==> src/rtl/salamander_mem_pkg.sv <==
// Shared types for the data-memory load/store sequencer: command opcodes,
// FSM states and the memory-size helper.
package salamander_mem_pkg;

  typedef enum logic [1:0] {
    OP_LOAD  = 2'd0,
    OP_STORE = 2'd1,
    OP_COPY  = 2'd2,
    OP_FILL  = 2'd3
  } mem_op_e;

  typedef enum logic [2:0] {
    ST_IDLE    = 3'd0,
    ST_SINGLE  = 3'd1,
    ST_CP_RD   = 3'd2,
    ST_CP_WR   = 3'd3,
    ST_FILL_WR = 3'd4,
    ST_DONE    = 3'd5
  } lsu_state_e;

  localparam int DEF_ADDR_SIZE = 5;
  localparam int MEM_SIZE      = 2 ** DEF_ADDR_SIZE;

  function automatic int mem_size(input int addr_size);
    return 32'sd1 << addr_size;
  endfunction

endpackage

==> src/rtl/mem_addr_gen.sv <==
// Block address generator: base + running index, wrapped to the address width,
// with a wide index counter so a full-memory block still terminates.
module mem_addr_gen
  import salamander_mem_pkg::*;
#(
  parameter int ADDR_SIZE = 5,
  parameter int LEN_SIZE  = ADDR_SIZE + 1
) (
  input  logic                 clk,
  input  logic                 rst,
  input  logic                 i_clr,
  input  logic                 i_inc,
  input  logic [ADDR_SIZE-1:0] i_base,
  input  logic [LEN_SIZE-1:0]  i_len,
  output logic [ADDR_SIZE-1:0] o_addr,
  output logic                 o_last
);

  logic [LEN_SIZE-1:0] r_idx;

  always_ff @(posedge clk or posedge rst) begin
    if (rst) begin
      r_idx <= '0;
    end else if (i_clr) begin
      r_idx <= '0;
    end else if (i_inc) begin
      r_idx <= r_idx + LEN_SIZE'(1);
    end else begin
      r_idx <= r_idx;
    end
  end

  // Truncating the sum gives the modulo-MEM_SIZE wrap for free.
  assign o_addr = i_base + r_idx[ADDR_SIZE-1:0];
  assign o_last = ((r_idx + LEN_SIZE'(1)) == i_len);

endmodule

==> src/rtl/data_mem_lsu.sv <==
// Load/store sequencer driving the DATA_MEM port: single LOAD/STORE and
// block COPY/FILL commands, one response pulse per command.
module data_mem_lsu
  import salamander_mem_pkg::*;
#(
  parameter int DATA_SIZE = 8,
  parameter int ADDR_SIZE = 5,
  parameter int LEN_SIZE  = ADDR_SIZE + 1
) (
  input  logic                 clk,
  input  logic                 rst,
  input  logic                 req_valid,
  output logic                 req_ready,
  input  logic [1:0]           req_op,
  input  logic [ADDR_SIZE-1:0] req_addr,
  input  logic [ADDR_SIZE-1:0] req_dst,
  input  logic [DATA_SIZE-1:0] req_data,
  input  logic [LEN_SIZE-1:0]  req_len,
  output logic                 rsp_valid,
  output logic [DATA_SIZE-1:0] rsp_data,
  output logic                 rsp_err,
  output logic                 busy,
  output logic                 mem_w,
  output logic [ADDR_SIZE-1:0] mem_addr,
  output logic [DATA_SIZE-1:0] mem_wdata,
  input  logic [DATA_SIZE-1:0] mem_rdata
);

  localparam logic [LEN_SIZE-1:0] MEM_SIZE_L = LEN_SIZE'(mem_size(ADDR_SIZE));

  lsu_state_e           r_state;
  mem_op_e              r_op;
  logic [ADDR_SIZE-1:0] r_src;
  logic [ADDR_SIZE-1:0] r_dst;
  logic [ADDR_SIZE-1:0] r_last_addr;
  logic [DATA_SIZE-1:0] r_data;
  logic [DATA_SIZE-1:0] r_hold;
  logic [DATA_SIZE-1:0] r_rsp_data;
  logic [LEN_SIZE-1:0]  r_len;
  logic                 r_err;

  mem_op_e              w_req_op;
  logic                 w_accept;
  logic                 w_len_bad;
  logic                 w_len_zero;
  logic                 w_active;
  logic                 w_inc;
  logic                 w_last;
  logic [ADDR_SIZE-1:0] w_base;
  logic [ADDR_SIZE-1:0] w_addr;

  assign w_req_op   = mem_op_e'(req_op);
  assign w_accept   = req_valid && (r_state == ST_IDLE);
  assign w_len_bad  = (req_len > MEM_SIZE_L);
  assign w_len_zero = (req_len == '0);
  assign w_active   = (r_state == ST_SINGLE) || (r_state == ST_CP_RD) ||
                      (r_state == ST_CP_WR)  || (r_state == ST_FILL_WR);
  assign w_inc      = (r_state == ST_CP_WR) || (r_state == ST_FILL_WR);
  assign w_base     = (r_state == ST_CP_WR) ? r_dst : r_src;

  mem_addr_gen #(
    .ADDR_SIZE (ADDR_SIZE),
    .LEN_SIZE  (LEN_SIZE)
  ) u_addr_gen (
    .clk    (clk),
    .rst    (rst),
    .i_clr  (w_accept),
    .i_inc  (w_inc),
    .i_base (w_base),
    .i_len  (r_len),
    .o_addr (w_addr),
    .o_last (w_last)
  );

  always_ff @(posedge clk or posedge rst) begin
    if (rst) begin
      r_state    <= ST_IDLE;
      r_op       <= OP_LOAD;
      r_src      <= '0;
      r_dst      <= '0;
      r_data     <= '0;
      r_len      <= '0;
      r_hold     <= '0;
      r_rsp_data <= '0;
      r_err      <= 1'b0;
    end else begin
      case (r_state)
        ST_IDLE: begin
          if (w_accept) begin
            r_op   <= w_req_op;
            r_src  <= req_addr;
            r_dst  <= req_dst;
            r_data <= req_data;
            r_len  <= req_len;
            r_err  <= ((w_req_op == OP_COPY) || (w_req_op == OP_FILL)) && w_len_bad;
            case (w_req_op)
              OP_STORE, OP_FILL: r_rsp_data <= req_data;
              OP_COPY:           r_rsp_data <= '0;
              default:           r_rsp_data <= r_rsp_data;
            endcase
            case (w_req_op)
              OP_LOAD, OP_STORE: r_state <= ST_SINGLE;
              OP_COPY:           r_state <= (w_len_zero || w_len_bad) ? ST_DONE : ST_CP_RD;
              default:           r_state <= (w_len_zero || w_len_bad) ? ST_DONE : ST_FILL_WR;
            endcase
          end else begin
            r_state <= ST_IDLE;
          end
        end
        ST_SINGLE: begin
          if (r_op == OP_LOAD) begin
            r_rsp_data <= mem_rdata;
          end else begin
            r_rsp_data <= r_rsp_data;
          end
          r_state <= ST_DONE;
        end
        ST_CP_RD: begin
          r_hold  <= mem_rdata;
          r_state <= ST_CP_WR;
        end
        ST_CP_WR: begin
          r_rsp_data <= r_hold;
          r_state    <= w_last ? ST_DONE : ST_CP_RD;
        end
        ST_FILL_WR: r_state <= w_last ? ST_DONE : ST_FILL_WR;
        ST_DONE:    r_state <= ST_IDLE;
        default:    r_state <= ST_IDLE;
      endcase
    end
  end

  // mem_addr keeps showing the last driven address while idle.
  always_ff @(posedge clk or posedge rst) begin
    if (rst) begin
      r_last_addr <= '0;
    end else if (w_active) begin
      r_last_addr <= w_addr;
    end else begin
      r_last_addr <= r_last_addr;
    end
  end

  always_comb begin
    mem_w     = 1'b0;
    mem_wdata = '0;
    case (r_state)
      ST_SINGLE: begin
        mem_w     = (r_op == OP_STORE);
        mem_wdata = (r_op == OP_STORE) ? r_data : '0;
      end
      ST_CP_WR: begin
        mem_w     = 1'b1;
        mem_wdata = r_hold;
      end
      ST_FILL_WR: begin
        mem_w     = 1'b1;
        mem_wdata = r_data;
      end
      default: begin
        mem_w     = 1'b0;
        mem_wdata = '0;
      end
    endcase
  end

  assign mem_addr  = w_active ? w_addr : r_last_addr;
  assign rsp_valid = (r_state == ST_DONE);
  assign rsp_err   = (r_state == ST_DONE) && r_err;
  assign rsp_data  = r_rsp_data;
  assign busy      = (r_state != ST_IDLE);
  assign req_ready = (r_state == ST_IDLE);

endmodule

==> config.mk <==
export PLATFORM = asap7
export DESIGN_NAME = data_mem_lsu
export DESIGN_NICKNAME = d
export VERILOG_FILES = /design/src/rtl/salamander_mem_pkg.sv /design/src/rtl/mem_addr_gen.sv /design/src/rtl/data_mem_lsu.sv
export SDC_FILE = /design/constraint.sdc
export NUM_CORES = 1
export LEC_CHECK = 0
export ABC_AREA = 1
export BUFFER_PORTS_ARGS = -buffer_cell BUFx2_ASAP7_75t_R
export CELL_PAD_IN_SITES_DETAIL_PLACEMENT = 1
export CELL_PAD_IN_SITES_GLOBAL_PLACEMENT = 1
export CORE_UTILIZATION = 42
export CORNER = BC
export CTS_BUF_LIST = BUFx4_ASAP7_75t_R
export DETAILED_ROUTE_END_ITERATION = 16
export GPL_TIMING_DRIVEN = 0
export PLACE_DENSITY_LB_ADDON = 0.1
export REMOVE_ABC_BUFFERS = 1
export SLEW_MARGIN = 10
export SYNTH_ARGS = -nofsm -noshare
export SYNTH_HDL_FRONTEND = slang
export SYNTH_SLANG_ARGS = --single-unit
==> constraint.sdc <==
# times in ps, capacitances in fF
create_clock -name clk -period 250 [get_ports clk]
set_input_delay 12.5 -clock clk [delete_from_list [all_inputs] [get_ports clk]]
set_output_delay 12.5 -clock clk [all_outputs]
set_load 1 [all_outputs]
### After elaboration in Yosys (flattened, before gate mapping)

Index checks and enable logic that the tools add are counted.

| word-level totals | value |
|---|---|
| flip-flop bits (word level) | 57 |
| input bits | 37 |

| cells by class | value |
|---|---|
| add/sub/neg operators | 2 |
| magnitude comparators | 1 |
| equality and inequality tests | 13 |
| multiplexer cells | 18 |
| reductions and logical operators | 21 |

Operators with widths:

| kind | number |
|---|---|
| case mux 8 bit (3 select lines) | 2 |
| two-way mux 8 bit | 3 |
| case mux 8 bit (2 select lines) | 1 |
| case mux 3 bit (5 select lines) | 1 |
| two-way mux 6 bit | 2 |
| two-way mux 5 bit | 2 |
| two-way mux 3 bit | 3 |
| adder 6 x 1 -> 6 bit (second input constant) | 1 |
| equality test 3 x 2 -> 1 bit (second input constant) | 2 |
| equality test 3 bit (second input constant) | 2 |
| equality test 6 bit | 1 |
| > comparator 6 bit (second input constant) | 1 |
| logical NOT 6 bit | 1 |
| logical OR 1 bit | 6 |
| case mux 3 bit (2 select lines) | 1 |
| nonzero test 3 bit | 2 |
| OR reduction 2 bit | 3 |
| adder 5 bit | 1 |
| equality test 2 x 1 -> 1 bit (second input constant) | 2 |
| equality test 2 bit (second input constant) | 2 |
| logical NOT 2 bit | 2 |
| != test 2 x 1 -> 1 bit (second input constant) | 2 |
| AND reduction 4 bit | 1 |
| equality test 3 x 1 -> 1 bit (second input constant) | 1 |
| 7 further kinds | 10 |

### Longest topological paths before layout

Gate-level depths: netlist (run 1).

| logic depth | value |
|---|---|
| word-level depth | 6 |
| gate-level depth with buffers | 14 |

### Modules after synthesis

Synthesis (run 1) repeated with hierarchy kept, for this count alone.

| unflattened totals | value |
|---|---|
| cells, all modules | 382 |
| area, all modules | 54.704 um2 |

By module, submodules not included:

| module | instances | cells an instance | area an instance (um2) | seq. area each (um2) |
|---|---|---|---|---|
| data_mem_lsu | 1 | 297 | 43.405 | 19.333 |
| mem_addr_gen | 1 | 85 | 11.300 | 2.274 |

### Least setup slack after synthesis (run 1)

OpenSTA, ideal clock, no wires.

| path | value |
|---|---|
| path type | register to register |
| start | reg r_state[2] |
| end | reg r_last_addr[4] |
| library setup time | 15.4 ps |
| arrival | 271.8 ps |
| required time | 234.6 ps |
| slack | -37.3 ps |
| stages on the path, launching flop included | 14 |
| buffers on the path | 1 |
| cells stage by stage | DFFASRHQNx1 INVx3 NOR2x1 NAND2x2 BUFx6f NOR2x1 AO21x1 FAx1 NOR2x1 INVx1 AOI21x1 NOR3x1 OAI21x1 NAND2x1 |

| on the way | value |
|---|---|
| longest elaborated chain between the ends | 5 |
| elaborated cells on any way between the ends | 10 |

Ends and longest elaborated chain:

| what | line | source |
|---|---|---|
| from (decl) | data_mem_lsu.sv:31 | `lsu_state_e r_state;` |
| from (signal assigned) | data_mem_lsu.sv:103 | `OP_COPY: r_state <= (w_len_zero \|\| w_len_bad) ? ST_DONE : ST_CP_RD;` |
| from (signal assigned) | data_mem_lsu.sv:104 | `default: r_state <= (w_len_zero \|\| w_len_bad) ? ST_DONE : ST_FILL_WR;` |
| from (signal assigned) | data_mem_lsu.sv:124 | `r_state <= w_last ? ST_DONE : ST_CP_RD;` |
| branches (longest 4 deep; another with adder 5 bit) | -- |  |
| two-way mux 5 bit (*) | -- |  |
| named net mem_addr[4] | data_mem_lsu.sv:24 | `output logic [ADDR_SIZE-1:0] mem_addr,` |
| to (signal assigned) | data_mem_lsu.sv:138 | `r_last_addr <= w_addr;` |
| to (signal assigned) | data_mem_lsu.sv:140 | `r_last_addr <= r_last_addr;` |
| to (decl) | data_mem_lsu.sv:35 | `logic [ADDR_SIZE-1:0] r_last_addr;` |

Mark *: on every way through the listed nets, which the timed path passes.
A chain may end at the register's enable or synchronous reset.

### Final worst setup path (run 1)

| path | value |
|---|---|
| start | reg r_state[2] |
| end | out mem_addr[2] |

| on the way | value |
|---|---|
| longest elaborated chain between the ends | 5 |
| elaborated cells on any way between the ends | 10 |

Ends and longest elaborated chain:

| what | line |
|---|---|
| branches (longest 4 deep; another with adder 5 bit) | -- |
| two-way mux 5 bit (*) | -- |
| to (decl) | data_mem_lsu.sv:24 |

Every way passes the cells marked *.

==> flow_summary.toml, run 1 <==
[worst_setup_path]
reg2reg_slack_ps = 0.4
criticalPathCategory = "flip-flop to output pin"
end_kind = "output pin"
required_ps = 238
worstPathMaxFanout = 4
arrival_ps = 296
startpoint_type = "flip-flop"

[floorplanning]
die-area_um2 = 169
coreArea_um2 = 118
io_pins = 63
start_util_pct = 42.9
fp-row-count = 40
die_w_um = 13.0
die_h_um = 13.0

[synth]
synth_top_area_cell = "DFFASRHQNx1"
post-synth-top-area-fraction_pct = 42.5
synth_seq_cells = 57
seq_area_frac_synth_pct = 42.5
synth_area_um2 = 50.8
yosysUniqueCellTypes = 31
netlist_instances = 371
syn_area_per_cell_um2 = 0.137
synth.area.top_cells = "DFFASRHQNx1 (43%), AO21x1 (10%), NOR2x1 (8.6%), AND3x1 (6.2%), XOR2x2 (5.1%)"
synth-warning-count = 1
synth_ff_type = "DFFASRHQNx1"
async_flop_share_pct = 100

[run_status]
status = "finished with violations"
violations = "setup timing"

[final_layout]
drive_above_1_share_pct = 36.0
final_util_pct = 57.1
nets = 609
n_antenna_cell = 0
nFillCells = 939
syn2layout_area_growth_pct = 33.1
layout.cells.non_filler = 655
regArea_um2 = 21.6
multi_input_area_um2 = 25.6

[timing]
drv_slew = 0
rsz0062_at_grt = "yes"
worst_pin_slew_ps = 122
period_minus_slack_ps = 309
slew_headroom_pct = 61.7
post-route-worst-setup-slack_ps = -58.7
fin_worst_skew_ps = 2.67
fmaxAchievable_ghz = 3.24
final_hold_viol_count = 0
min_period_over_period_pct = 123
setup_viol = 11

[clock_network]
clock_latency_ps = 46
cts_tree = "built"
htree_levels = 3
cts.sinks = 57
numCtsBuffers = 9
clock-root-buffer = "BUFx4"
cts_buffer_depth = 2
clk_pin_slew_worst_paths_ps = 15

[route]
viasPerCell = 6.01
drtIter0Drc = 107
dr_wl_m4_um = 82
vias = 3935
wl_m3_um = 600
wire_per_inst_um = 1.82
drc = 0
dr.pass1.iters = 4
m2_length_um = 462
wl_mm = 1.19
ant_nets = 0

[placed_design]
dp_hpwl_um = 800
place_congestion = 0.537
dp_cells = 558
place_ws_ps = -86.3
place.port_buffers = 62

[global_routing]
grt_max_degree = 37
grt_pass1_vias = 4020
gr-total-overflow = 0
gr-usage-all-layers_pct = 9.02
grt_pass1_wl_mm = 1.90

[run]
maxCapViolCount = 0

[power_and_ir_drop]
power.leakage_uw = 0.0338
powerDensity_nw_per_um2 = 32600
max-vdd-ir-drop_v = 0.0155
finalPower_uw = 2210

[hold_path]
hp-class = "primary input to flip-flop"
-- where the power goes --
| part | leakage (uW) | internal (uW) | switching [uW] |
|---|---|---|---|
| Sequential | 0.00637 | 545 | 94.4 |
| Clock | 0.00100 | 110 | 129 |
| Combinational | 0.0265 | 628 | 700 |
-- cells in the final DEF (no fill, tap or decap) --
| cell type | netlist | final |
|---|---|---|
| OAI22x1 | 1 | 1 |
| AO21x1 | 58 | 57 |
| OR2x2 | 1 | 1 |
| NAND3x1 | 4 | 4 |
| FAx1 | 2 | 2 |
| AOI21x1 | 10 | 10 |
| NOR3x1 | 3 | 3 |
| AND3x1 | 36 | 35 |
| BUFx2 | 4 | 117 |
| OAI21x1 | 13 | 13 |
| BUFx4 | 0 | 11 |
| XOR2x2 | 16 | 16 |
| OR4x1 | 1 | 1 |
| INVx2 | 1 | 10 |
| BUFx3 | 5 | 24 |
| INVx1 | 55 | 50 |
| AO32x1 | 1 | 1 |
| AND3x4 | 1 | 2 |
| BUFx6f | 3 | 2 |
| DFFASRHQNx1 | 57 | 57 |
| INVx6 | 0 | 1 |
| AND2x2 | 3 | 2 |
| AO22x1 | 5 | 5 |
| INVx3 | 2 | 2 |
| BUFx16f | 0 | 1 |
| AND2x4 | 0 | 1 |
| AO21x2 | 3 | 4 |
| NOR2x1 | 50 | 48 |
| OA21x2 | 1 | 1 |
| INVx4 | 2 | 2 |
| TIEHIx1 | 1 | 57 |
| NAND2x1 | 18 | 16 |
| AOI211x1 | 8 | 8 |
| NOR2x2 | 3 | 5 |
| NAND2x2 | 3 | 5 |
-- timing repair --
action / CTS / global route
pin swaps: 9 / 8
hold buffers: 56 / 3
setup buffers: 18 / 5
setup endpoints to repair: 43 / 17
endpoints found under the hold margin: 79 / 3
gates resized for setup: 10 / 12
-- sequential cells by signal, indices dropped and copies added, names as in the netlist --
register and cells:
r_state 3, r_op 2, r_err 1, r_data 8
r_dst 5, u_addr_gen.r_idx 6, r_src 5, r_last_addr 5
rsp_data 8, r_len 6, r_hold 8
-- synth_stat cells, types with 2 or more instances --
| master | number |
|---|---|
| AO21x1 | 58 |
| DFFASRHQNx1 | 57 |
| INVx1 | 55 |
| NOR2x1 | 50 |
| AND3x1 | 36 |
| NAND2x1 | 18 |
| XOR2x2 | 16 |
| OAI21x1 | 13 |
| AOI21x1 | 10 |
| AOI211x1 | 8 |
| AO22x1 | 5 |
| BUFx3 | 5 |
| BUFx2 | 4 |
| NAND3x1 | 4 |
| AND2x2 | 3 |
| AO21x2 | 3 |
| BUFx6f | 3 |
| NAND2x2 | 3 |
| NOR2x2 | 3 |
| NOR3x1 | 3 |
| FAx1 | 2 |
| INVx3 | 2 |
| INVx4 | 2 |
-- cells by family (layout without fill, tap and decap cells) --
family | Yosys count | after routing | synth area share (%)
other | 1 | 57 | 0.0861
AOI/OAI and AO/OA | 100 | 100 | 20.6
and+or+nand+nor | 123 | 123 | 23.1
xor gates and xnor gates | 16 | 16 | 5.05
DFF | 57 | 57 | 42.5
adders and majority gates | 2 | 2 | 0.803
buffers and inverters | 72 | 220 | 7.78
-- through the flow --
| step | TNS [ps] | instance area, um2 | hold slack, ps |
|---|---|---|---|
| floorplan | -242 | 52.1 | 15.4 |
| global placement | -962 | 58.9 | 27.5 |
| detailed placement | -1075 | 59.3 | 27.7 |
| CTS | -205 | 66.6 | 0.00774 |
| global route | -317 | 67.6 | 0.0817 |
| finish | -188 | 67.6 | 0.742 |
-- per-layer routing --
layer	vias up	part of all wire [%]	global-route usage [%]
M7	-	0	0
M6	0	0	0
M5	0	3.9	3.39
M4	45	6.9	2.35
M3	157	50	18.5
M2	2191	39	19.9
M1	1542	-	-
-- worst max-delay path: stages (launching register included) --
cell and delay (ps):
DFFASRHQNx1 43, BUFx6f 16, NAND2x2 9, NOR2x2 11, NOR2x1 8, AO21x1 20, NAND2x1 15, FAx1 25
BUFx3 21, FAx1 36, AO21x1 22, OAI21x1 8, BUFx3 15
-- path summary, 6_finish.rpt --
kind,end,cells past startpoint,startpoint
setup reg to reg,r_last_addr[2],11,r_state[2]
min in group asynchronous,r_src[2],3,rst
hold reg to reg,r_last_addr[2],1,r_last_addr[2]
hold / removal,r_dst[4],4,req_dst[4]
max in group asynchronous,r_op[0],4,rst
setup / recovery,mem_addr[2],12,r_state[2]
-- layout make-up --
class / instances / area share (%)
tie cells: 57 / 3.69
multi-input cells: 241 / 37.9
inverters: 60 / 4.31
flip-flops and latches: 57 / 31.9
clock inverters: 5 / 0.431
well taps: 80 / 3.45
repair buffers: 144 / 16.6
clock buffers: 11 / 1.66
Power figures use the tool's default switching activity.
==> run 2, diff against run 1 <==
--- a/config.mk
+++ b/config.mk
@@ -5,11 +5,10 @@
 export SDC_FILE = /design/constraint.sdc
 export NUM_CORES = 1
 export LEC_CHECK = 0
-export ABC_AREA = 1
 export BUFFER_PORTS_ARGS = -buffer_cell BUFx2_ASAP7_75t_R
 export CELL_PAD_IN_SITES_DETAIL_PLACEMENT = 1
 export CELL_PAD_IN_SITES_GLOBAL_PLACEMENT = 1
-export CORE_UTILIZATION = 42
+export CORE_UTILIZATION = 43
 export CORNER = BC
 export CTS_BUF_LIST = BUFx4_ASAP7_75t_R
 export DETAILED_ROUTE_END_ITERATION = 16
==> run 2 against run 1 <==
  * The run still ends with setup timing unresolved
  * Sequential power fell by 58%
  * Synthesized area is 3.6% lower
  * Sequential share of layout area grew 1.2 points
  * Via count fell by 1.6%
  * Clock power shrank 2%
  * Combinational power shrank 94%
  * Non-clock buffer count up 1
==> flow_summary.toml, run 2 <==
[synth]
synth.area.top_cells = "DFFASRHQNx1 (44%), OA21x2 (9.4%), NAND2x1 (8.0%), XNOR2x2 (3.9%), AO21x1 (2.9%)"
synth_seq_cells = 57
yosysMostFrequentCell = "DFFASRHQNx1"
post-synth-top-area-fraction_pct = 44.1
syn_area_per_cell_um2 = 0.149
synth_compound_area_share_pct = 23.4
synth_xor_area_share_pct = 5.27
synth_comb_area_leader = "compound AO/OA/AOI/OAI gates"
async_flop_share_pct = 100
synth_area_um2 = 49.0
synthAdderAreaFrac_pct = 0.833
ys_top_cells_by_count = "DFFASRHQNx1 (57), NAND2x1 (45), OA21x2 (45)"
synth-warning-count = 1
synth-simple-area-share_pct = 19.6
yosysUniqueCellTypes = 41
synth_ff_type = "DFFASRHQNx1"
netlist_instances = 329
synth_top_area_cell = "DFFASRHQNx1"
seq_area_frac_synth_pct = 44.1

[power_and_ir_drop]
powerDensity_nw_per_um2 = 9010
power.leakage_uw = 0.0395
p_sw_share_pct = 27.4
power_frac_comb_pct = 13.4
p_int_uw = 426
clkPwrFrac_pct = 40.2
seqPwrFrac_pct = 46.4
max-vdd-ir-drop_v = 0.00557
power_switching_uw = 161

[final_layout]
final_area_um2 = 65.2
syn2layout_area_growth_pct = 33.0
layout_common_cells = "BUFx2 (121), DFFASRHQNx1 (57), TIEHIx1 (57)"
final_common_cell = "BUFx2"
nets = 565
layout.cells.non_filler = 607
n_antenna_cell = 0
drive_above_1_share_pct = 49.3
final_util_pct = 58.2

[timing]
rsz0062_at_grt = "yes"
min_period_over_period_pct = 131
final_hold_viol_count = 0
period_minus_slack_ps = 328
worst_pin_slew_ps = 114
drv_slew = 0
slew_headroom_pct = 64.4
fmaxAchievable_ghz = 3.05
setup_viol = 6
fin_worst_skew_ps = 2.53
post-route-worst-setup-slack_ps = -77.9

[worst_setup_path]
slowest_delay_ps = 46
crit_start = "r_state[1]"
required_ps = 238
cpMostUsedCell = "BUFx3"
worstPathMaxFanout = 3
cp_num_cells = 10
crit_slowest_cell = "DFFASRHQNx1"
r2r-start = "r_state[1]"
worstPathCellList = "BUFx3 -> OR3x4 -> BUFx3 -> AO21x1 -> FAx1 -> FAx1 -> XOR2x2 -> XNOR2x2 -> AO21x1 -> BUFx3"
end_kind = "output pin"
arrival_ps = 315
reg2reg_slack_ps = -28
rr_worst_depth = 10
crit_family = "XOR/XNOR gates"
startpoint_type = "flip-flop"
rr_endpoint = "r_last_addr[3]"
criticalPathCategory = "flip-flop to output pin"
crit_end = "mem_addr[3]"
path_buf_inv = 3

[floorplanning]
die_h_um = 12.7
die_w_um = 12.7
start_util_pct = 43.7
coreArea_um2 = 112
die-area_um2 = 161
io_pins = 63
fp-row-count = 39

[route]
vias = 3872
dr_wl_m4_um = 87
wl_mm = 1.18
drc = 0
viasPerCell = 6.38
wl_m3_um = 571
wire_per_inst_um = 1.94
drtIter0Drc = 70
m2_length_um = 475
ant_nets = 0
dr.pass1.iters = 3

[global_routing]
gr-total-overflow = 0
grt_pass1_wl_mm = 1.85
grt_pass1_vias = 3719
gr-usage-all-layers_pct = 9.08
grt_max_degree = 32

[placed_design]
place_congestion = 0.528
place.port_buffers = 62
dp_hpwl_um = 717
place_ws_ps = -154
dp_cells = 508
detailed_place.area_um2 = 56.8

[hold_path]
hp-class = "primary input to asynchronous set/reset pin"

[clock_network]
cts.sinks = 57
cts_buffer_depth = 2
numCtsBuffers = 9
clk_pin_slew_worst_paths_ps = 14
clock_latency_ps = 45
clock-root-buffer = "BUFx4"
cts_tree = "built"
htree_levels = 3

[run]
maxCapViolCount = 0

[run_status]
violations = "setup timing"
status = "finished with violations"
[run 2: repair_timing]
action / in CTS / in global routing
endpoints found under the hold margin: 74 / 0
resized for setup: 9 / 7
pin swaps: 9 / 6
setup buffers: 13 / 7
cloned: 2 / 1
hold buffers: 63 / 0
endpoints found under the setup margin: 38 / 20
[run 2: cell type report]
type / count / area (um2)
Inverter: 32 / 1.47
Clock inverter: 2 / 0.117
Timing Repair Buffer: 145 / 11.3
Tap cell: 78 / 2.27
Sequential cell: 57 / 21.6
Clock buffer: 12 / 1.22
Multi-Input combinational cell: 224 / 24.7
Tie cell: 57 / 2.49
Fill cell: 866 / 46.9
[run 2: power groups by stage]
stage	logic, uW	clock network, uW	registers [uW]
final	78.7	236	272
after CTS	78.3	241	273
after detailed placement	56.4	0	279
after floorplan	30.1	0	279
after global routing	83.2	252	273
after global placement	53.7	0	280
[run 2: cells by family (layout without fill, tap and decap cells)]
family	after synthesis	after routing
and+or+nand+nor	105	108
AOI/OAI and AO/OA	98	98
DFF	57	57
buffers and inverters	50	191
xor gates and xnor gates	16	16
adders and majority gates	2	2
other	1	57
[run 2: tightest hold or removal path: stages]
cell and delay (ps):
BUFx2 10, BUFx2 13, INVx2 40
[run 2: worst min-delay path by stage]
| stage | from | endpoint | slack [ps] | cells past startpoint |
|---|---|---|---|---|
| after floorplan | req_dst[1] | r_dst[1] | 17 | 1 |
| after global placement | req_dst[1] | r_dst[1] | 29 | 2 |
| after detailed placement | req_addr[1] | r_src[1] | 29 | 2 |
| after CTS | req_dst[3] | r_dst[3] | 2 | 4 |
| after global routing | req_dst[3] | r_dst[3] | 0.07 | 4 |
| final | rst | r_dst[4] | 3 | 3 |
[run 2: layer usage]
layer  global-route usage, %  part of all wire (%)  vias up
M7                         0                     0        -
M6                         0                     0        0
M5                      3.60                   3.7        0
M4                      2.65                   7.4       44
M3                      18.0                    49      187
M2                      20.5                    40     2182
M1                         -                     -     1459
[run 2: stage by stage]
stage / power (uW) / TNS, ps / hold WS [ps]
4_1_cts: 592 / -301 / 1.75
3_3_place_gp: 334 / -3128 / 29.1
2_1_floorplan: 309 / -1317 / 17.4
3_5_place_dp: 335 / -1700 / 29.1
6_report: 587 / -242 / 3.35
5_1_grt: 608 / -312 / 0.0718
==> run 3, diff against run 2 <==
--- a/config.mk
+++ b/config.mk
@@ -5,13 +5,14 @@
 export SDC_FILE = /design/constraint.sdc
 export NUM_CORES = 1
 export LEC_CHECK = 0
-export BUFFER_PORTS_ARGS = -buffer_cell BUFx2_ASAP7_75t_R
 export CELL_PAD_IN_SITES_DETAIL_PLACEMENT = 1
 export CELL_PAD_IN_SITES_GLOBAL_PLACEMENT = 1
-export CORE_UTILIZATION = 43
+export CORE_MARGIN = 1.5
+export CORE_UTILIZATION = 47
 export CORNER = BC
 export CTS_BUF_LIST = BUFx4_ASAP7_75t_R
 export DETAILED_ROUTE_END_ITERATION = 16
+export DONT_BUFFER_PORTS = 1
 export GPL_TIMING_DRIVEN = 0
 export PLACE_DENSITY_LB_ADDON = 0.1
 export REMOVE_ABC_BUFFERS = 1
==> run 3 against run 2 <==
  * The flow still finishes with violations (setup timing)
  * Register-to-register slack improved by 10 ps
  * Combinational power decreased by 14%
  * Cell area shrank 1.1%
  * Worst setup slack better by 14 ps
  * Global-route usage is 0.87 points lower
  * Maximum frequency up 4.3%
==> flow_summary.toml, run 3 (synthesis gave the netlist of run 2 again) <==
[floorplanning]
io_pins = 63
start_util_pct = 48.3
die_h_um = 13.2
die_w_um = 13.2
die-area_um2 = 174
coreArea_um2 = 101
fp-row-count = 37

[route]
ant_nets = 0
drtIter0Drc = 83
wl_mm = 1.18
viasPerCell = 6.41
vias = 3834
drc = 0
dr.pass1.iters = 3
wire_per_inst_um = 1.97

[power_and_ir_drop]
max-vdd-ir-drop_v = 0.00345
seqPwrFrac_pct = 46.9
power_switching_uw = 167
power_frac_comb_pct = 11.7
powerDensity_nw_per_um2 = 8990
p_sw_share_pct = 28.7
clkPwrFrac_pct = 41.3
power.leakage_uw = 0.0405
p_int_uw = 413

[timing]
hold_slack_ps = 4.27
fmaxAchievable_ghz = 3.18
finalSetupTns_ps = -202
rsz0062_at_grt = "yes"
period_minus_slack_ps = 314
setup_viol = 6
final_hold_viol_count = 0
worst_pin_slew_ps = 115
drv_slew = 0
min_period_over_period_pct = 126
slew_headroom_pct = 64.0
fin_worst_skew_ps = 2.72
post-route-worst-setup-slack_ps = -64.3

[worst_setup_path]
crit_slowest_cell = "DFFASRHQNx1"
path_buf_inv = 1
rr_worst_depth = 10
crit_start = "r_state[1]"
cp_num_cells = 9
reg2reg_slack_ps = -18
rr_endpoint = "r_last_addr[4]"
worstPathCellList = "BUFx3 -> OR3x4 -> AO21x1 -> OR2x2 -> FAx1 -> FAx1 -> XOR2x2 -> XNOR2x2 -> AO21x1"
criticalPathCategory = "flip-flop to output pin"
arrival_ps = 302
slowest_delay_ps = 47
crit_end = "mem_addr[3]"
crit_family = "XOR/XNOR gates"
r2r-start = "r_state[1]"
startpoint_type = "flip-flop"
end_kind = "output pin"
worstPathMaxFanout = 3
required_ps = 238

[placed_design]
place.port_buffers = 0
dp_hpwl_um = 745
dp_cells = 445
place_congestion = 0.529

[run]
maxCapViolCount = 0

[clock_network]
cts_buffer_depth = 2
clock_latency_ps = 46
numCtsBuffers = 9
cts_tree = "built"
htree_levels = 3
clock-root-buffer = "BUFx4"
clk_pin_slew_worst_paths_ps = 16
cts.sinks = 57

[global_routing]
grt_pass1_vias = 3666
gr-total-overflow = 0
grt_pass1_wl_mm = 1.85
gr-usage-all-layers_pct = 8.22
grt_max_degree = 31

[run_status]
status = "finished with violations"
violations = "setup timing"

[final_layout]
drive_above_1_share_pct = 48.3
layout_common_cells = "BUFx2 (121), DFFASRHQNx1 (57), TIEHIx1 (57)"
layout.cells.non_filler = 598
n_antenna_cell = 0
final_common_cell = "BUFx2"
syn2layout_area_growth_pct = 31.6
nets = 558

[hold_path]
hp-class = "primary input to flip-flop"
==> run 3: repair_timing <==
item	4_1_cts	5_1_grt
hold buffers	101	20
setup buffers	11	4
gates cloned	1	0
endpoints found under the hold margin	71	24
pin swaps	9	2
setup endpoints to repair	34	7
gates resized for setup	4	1
==> run 3: cell type report <==
| class | instances | area (um2) |
|---|---|---|
| Inverter | 32 | 1.46 |
| Timing Repair Buffer | 140 | 11.1 |
| Clock inverter | 5 | 0.292 |
| Fill cell | 795 | 37.0 |
| Tap cell | 74 | 2.16 |
| Clock buffer | 11 | 1.12 |
| Multi-Input combinational cell | 222 | 24.3 |
| Sequential cell | 57 | 21.6 |
| Tie cell | 57 | 2.49 |
==> run 3: how the worst min path moves through the flow <==
stage / cells after the start / slack (ps) / to / startpoint
after CTS: 3 / -9 / r_len[2] / req_len[2]
after detailed placement: 1 / 18 / r_dst[1] / req_dst[1]
after floorplan: 1 / 17 / r_dst[1] / req_dst[1]
final: 4 / 4 / r_dst[1] / req_dst[1]
after global routing: 4 / 2 / r_dst[1] / req_dst[1]
after global placement: 1 / 18 / r_dst[1] / req_dst[1]
==> run 3: power by group through the flow <==
| stage | registers, uW | logic [uW] | clock network, uW |
|---|---|---|---|
| after floorplan | 279 | 30.1 | 0 |
| after global placement | 280 | 32.7 | 0 |
| after detailed placement | 279 | 35.3 | 0 |
| after CTS | 272 | 60.8 | 242 |
| after global routing | 272 | 72.2 | 253 |
| final | 272 | 67.9 | 240 |
==> run 3: routing by layer <==
layer | track usage, % | wire length [um] | vias to the layer above
M1 | - | - | 1445
M2 | 18.3 | 446 | 2147
M3 | 16.1 | 577 | 196
M4 | 3.20 | 113 | 44
M5 | 2.65 | 43 | 2
M6 | 0 | 0 | 0
M7 | 0 | 0 | -
==> run 3: stage by stage <==
stage / setup WS (ps) / util (%) / power [uW] / cell area, um2
after floorplan: -107 / - / 309 / 49.6
after global placement: -139 / 51.0 / 313 / 51.8
after global routing: -75.0 / 63.6 / 598 / 64.5
after CTS: -74.8 / 61.7 / 575 / 62.6
final: -64.3 / 63.6 / 580 / 64.5
after detailed placement: -140 / 51.9 / 314 / 52.6
==> run 3: worst reg2reg max path, stage delays in order (launching register included) <==
cell         delay, ps
DFFASRHQNx1         47
BUFx3               18
OR3x4               33
AO21x1              20
OR2x2               19
FAx1                25
BUFx3               21
OR2x2               15
AO31x2              17
AND2x2              16
AO211x2             22
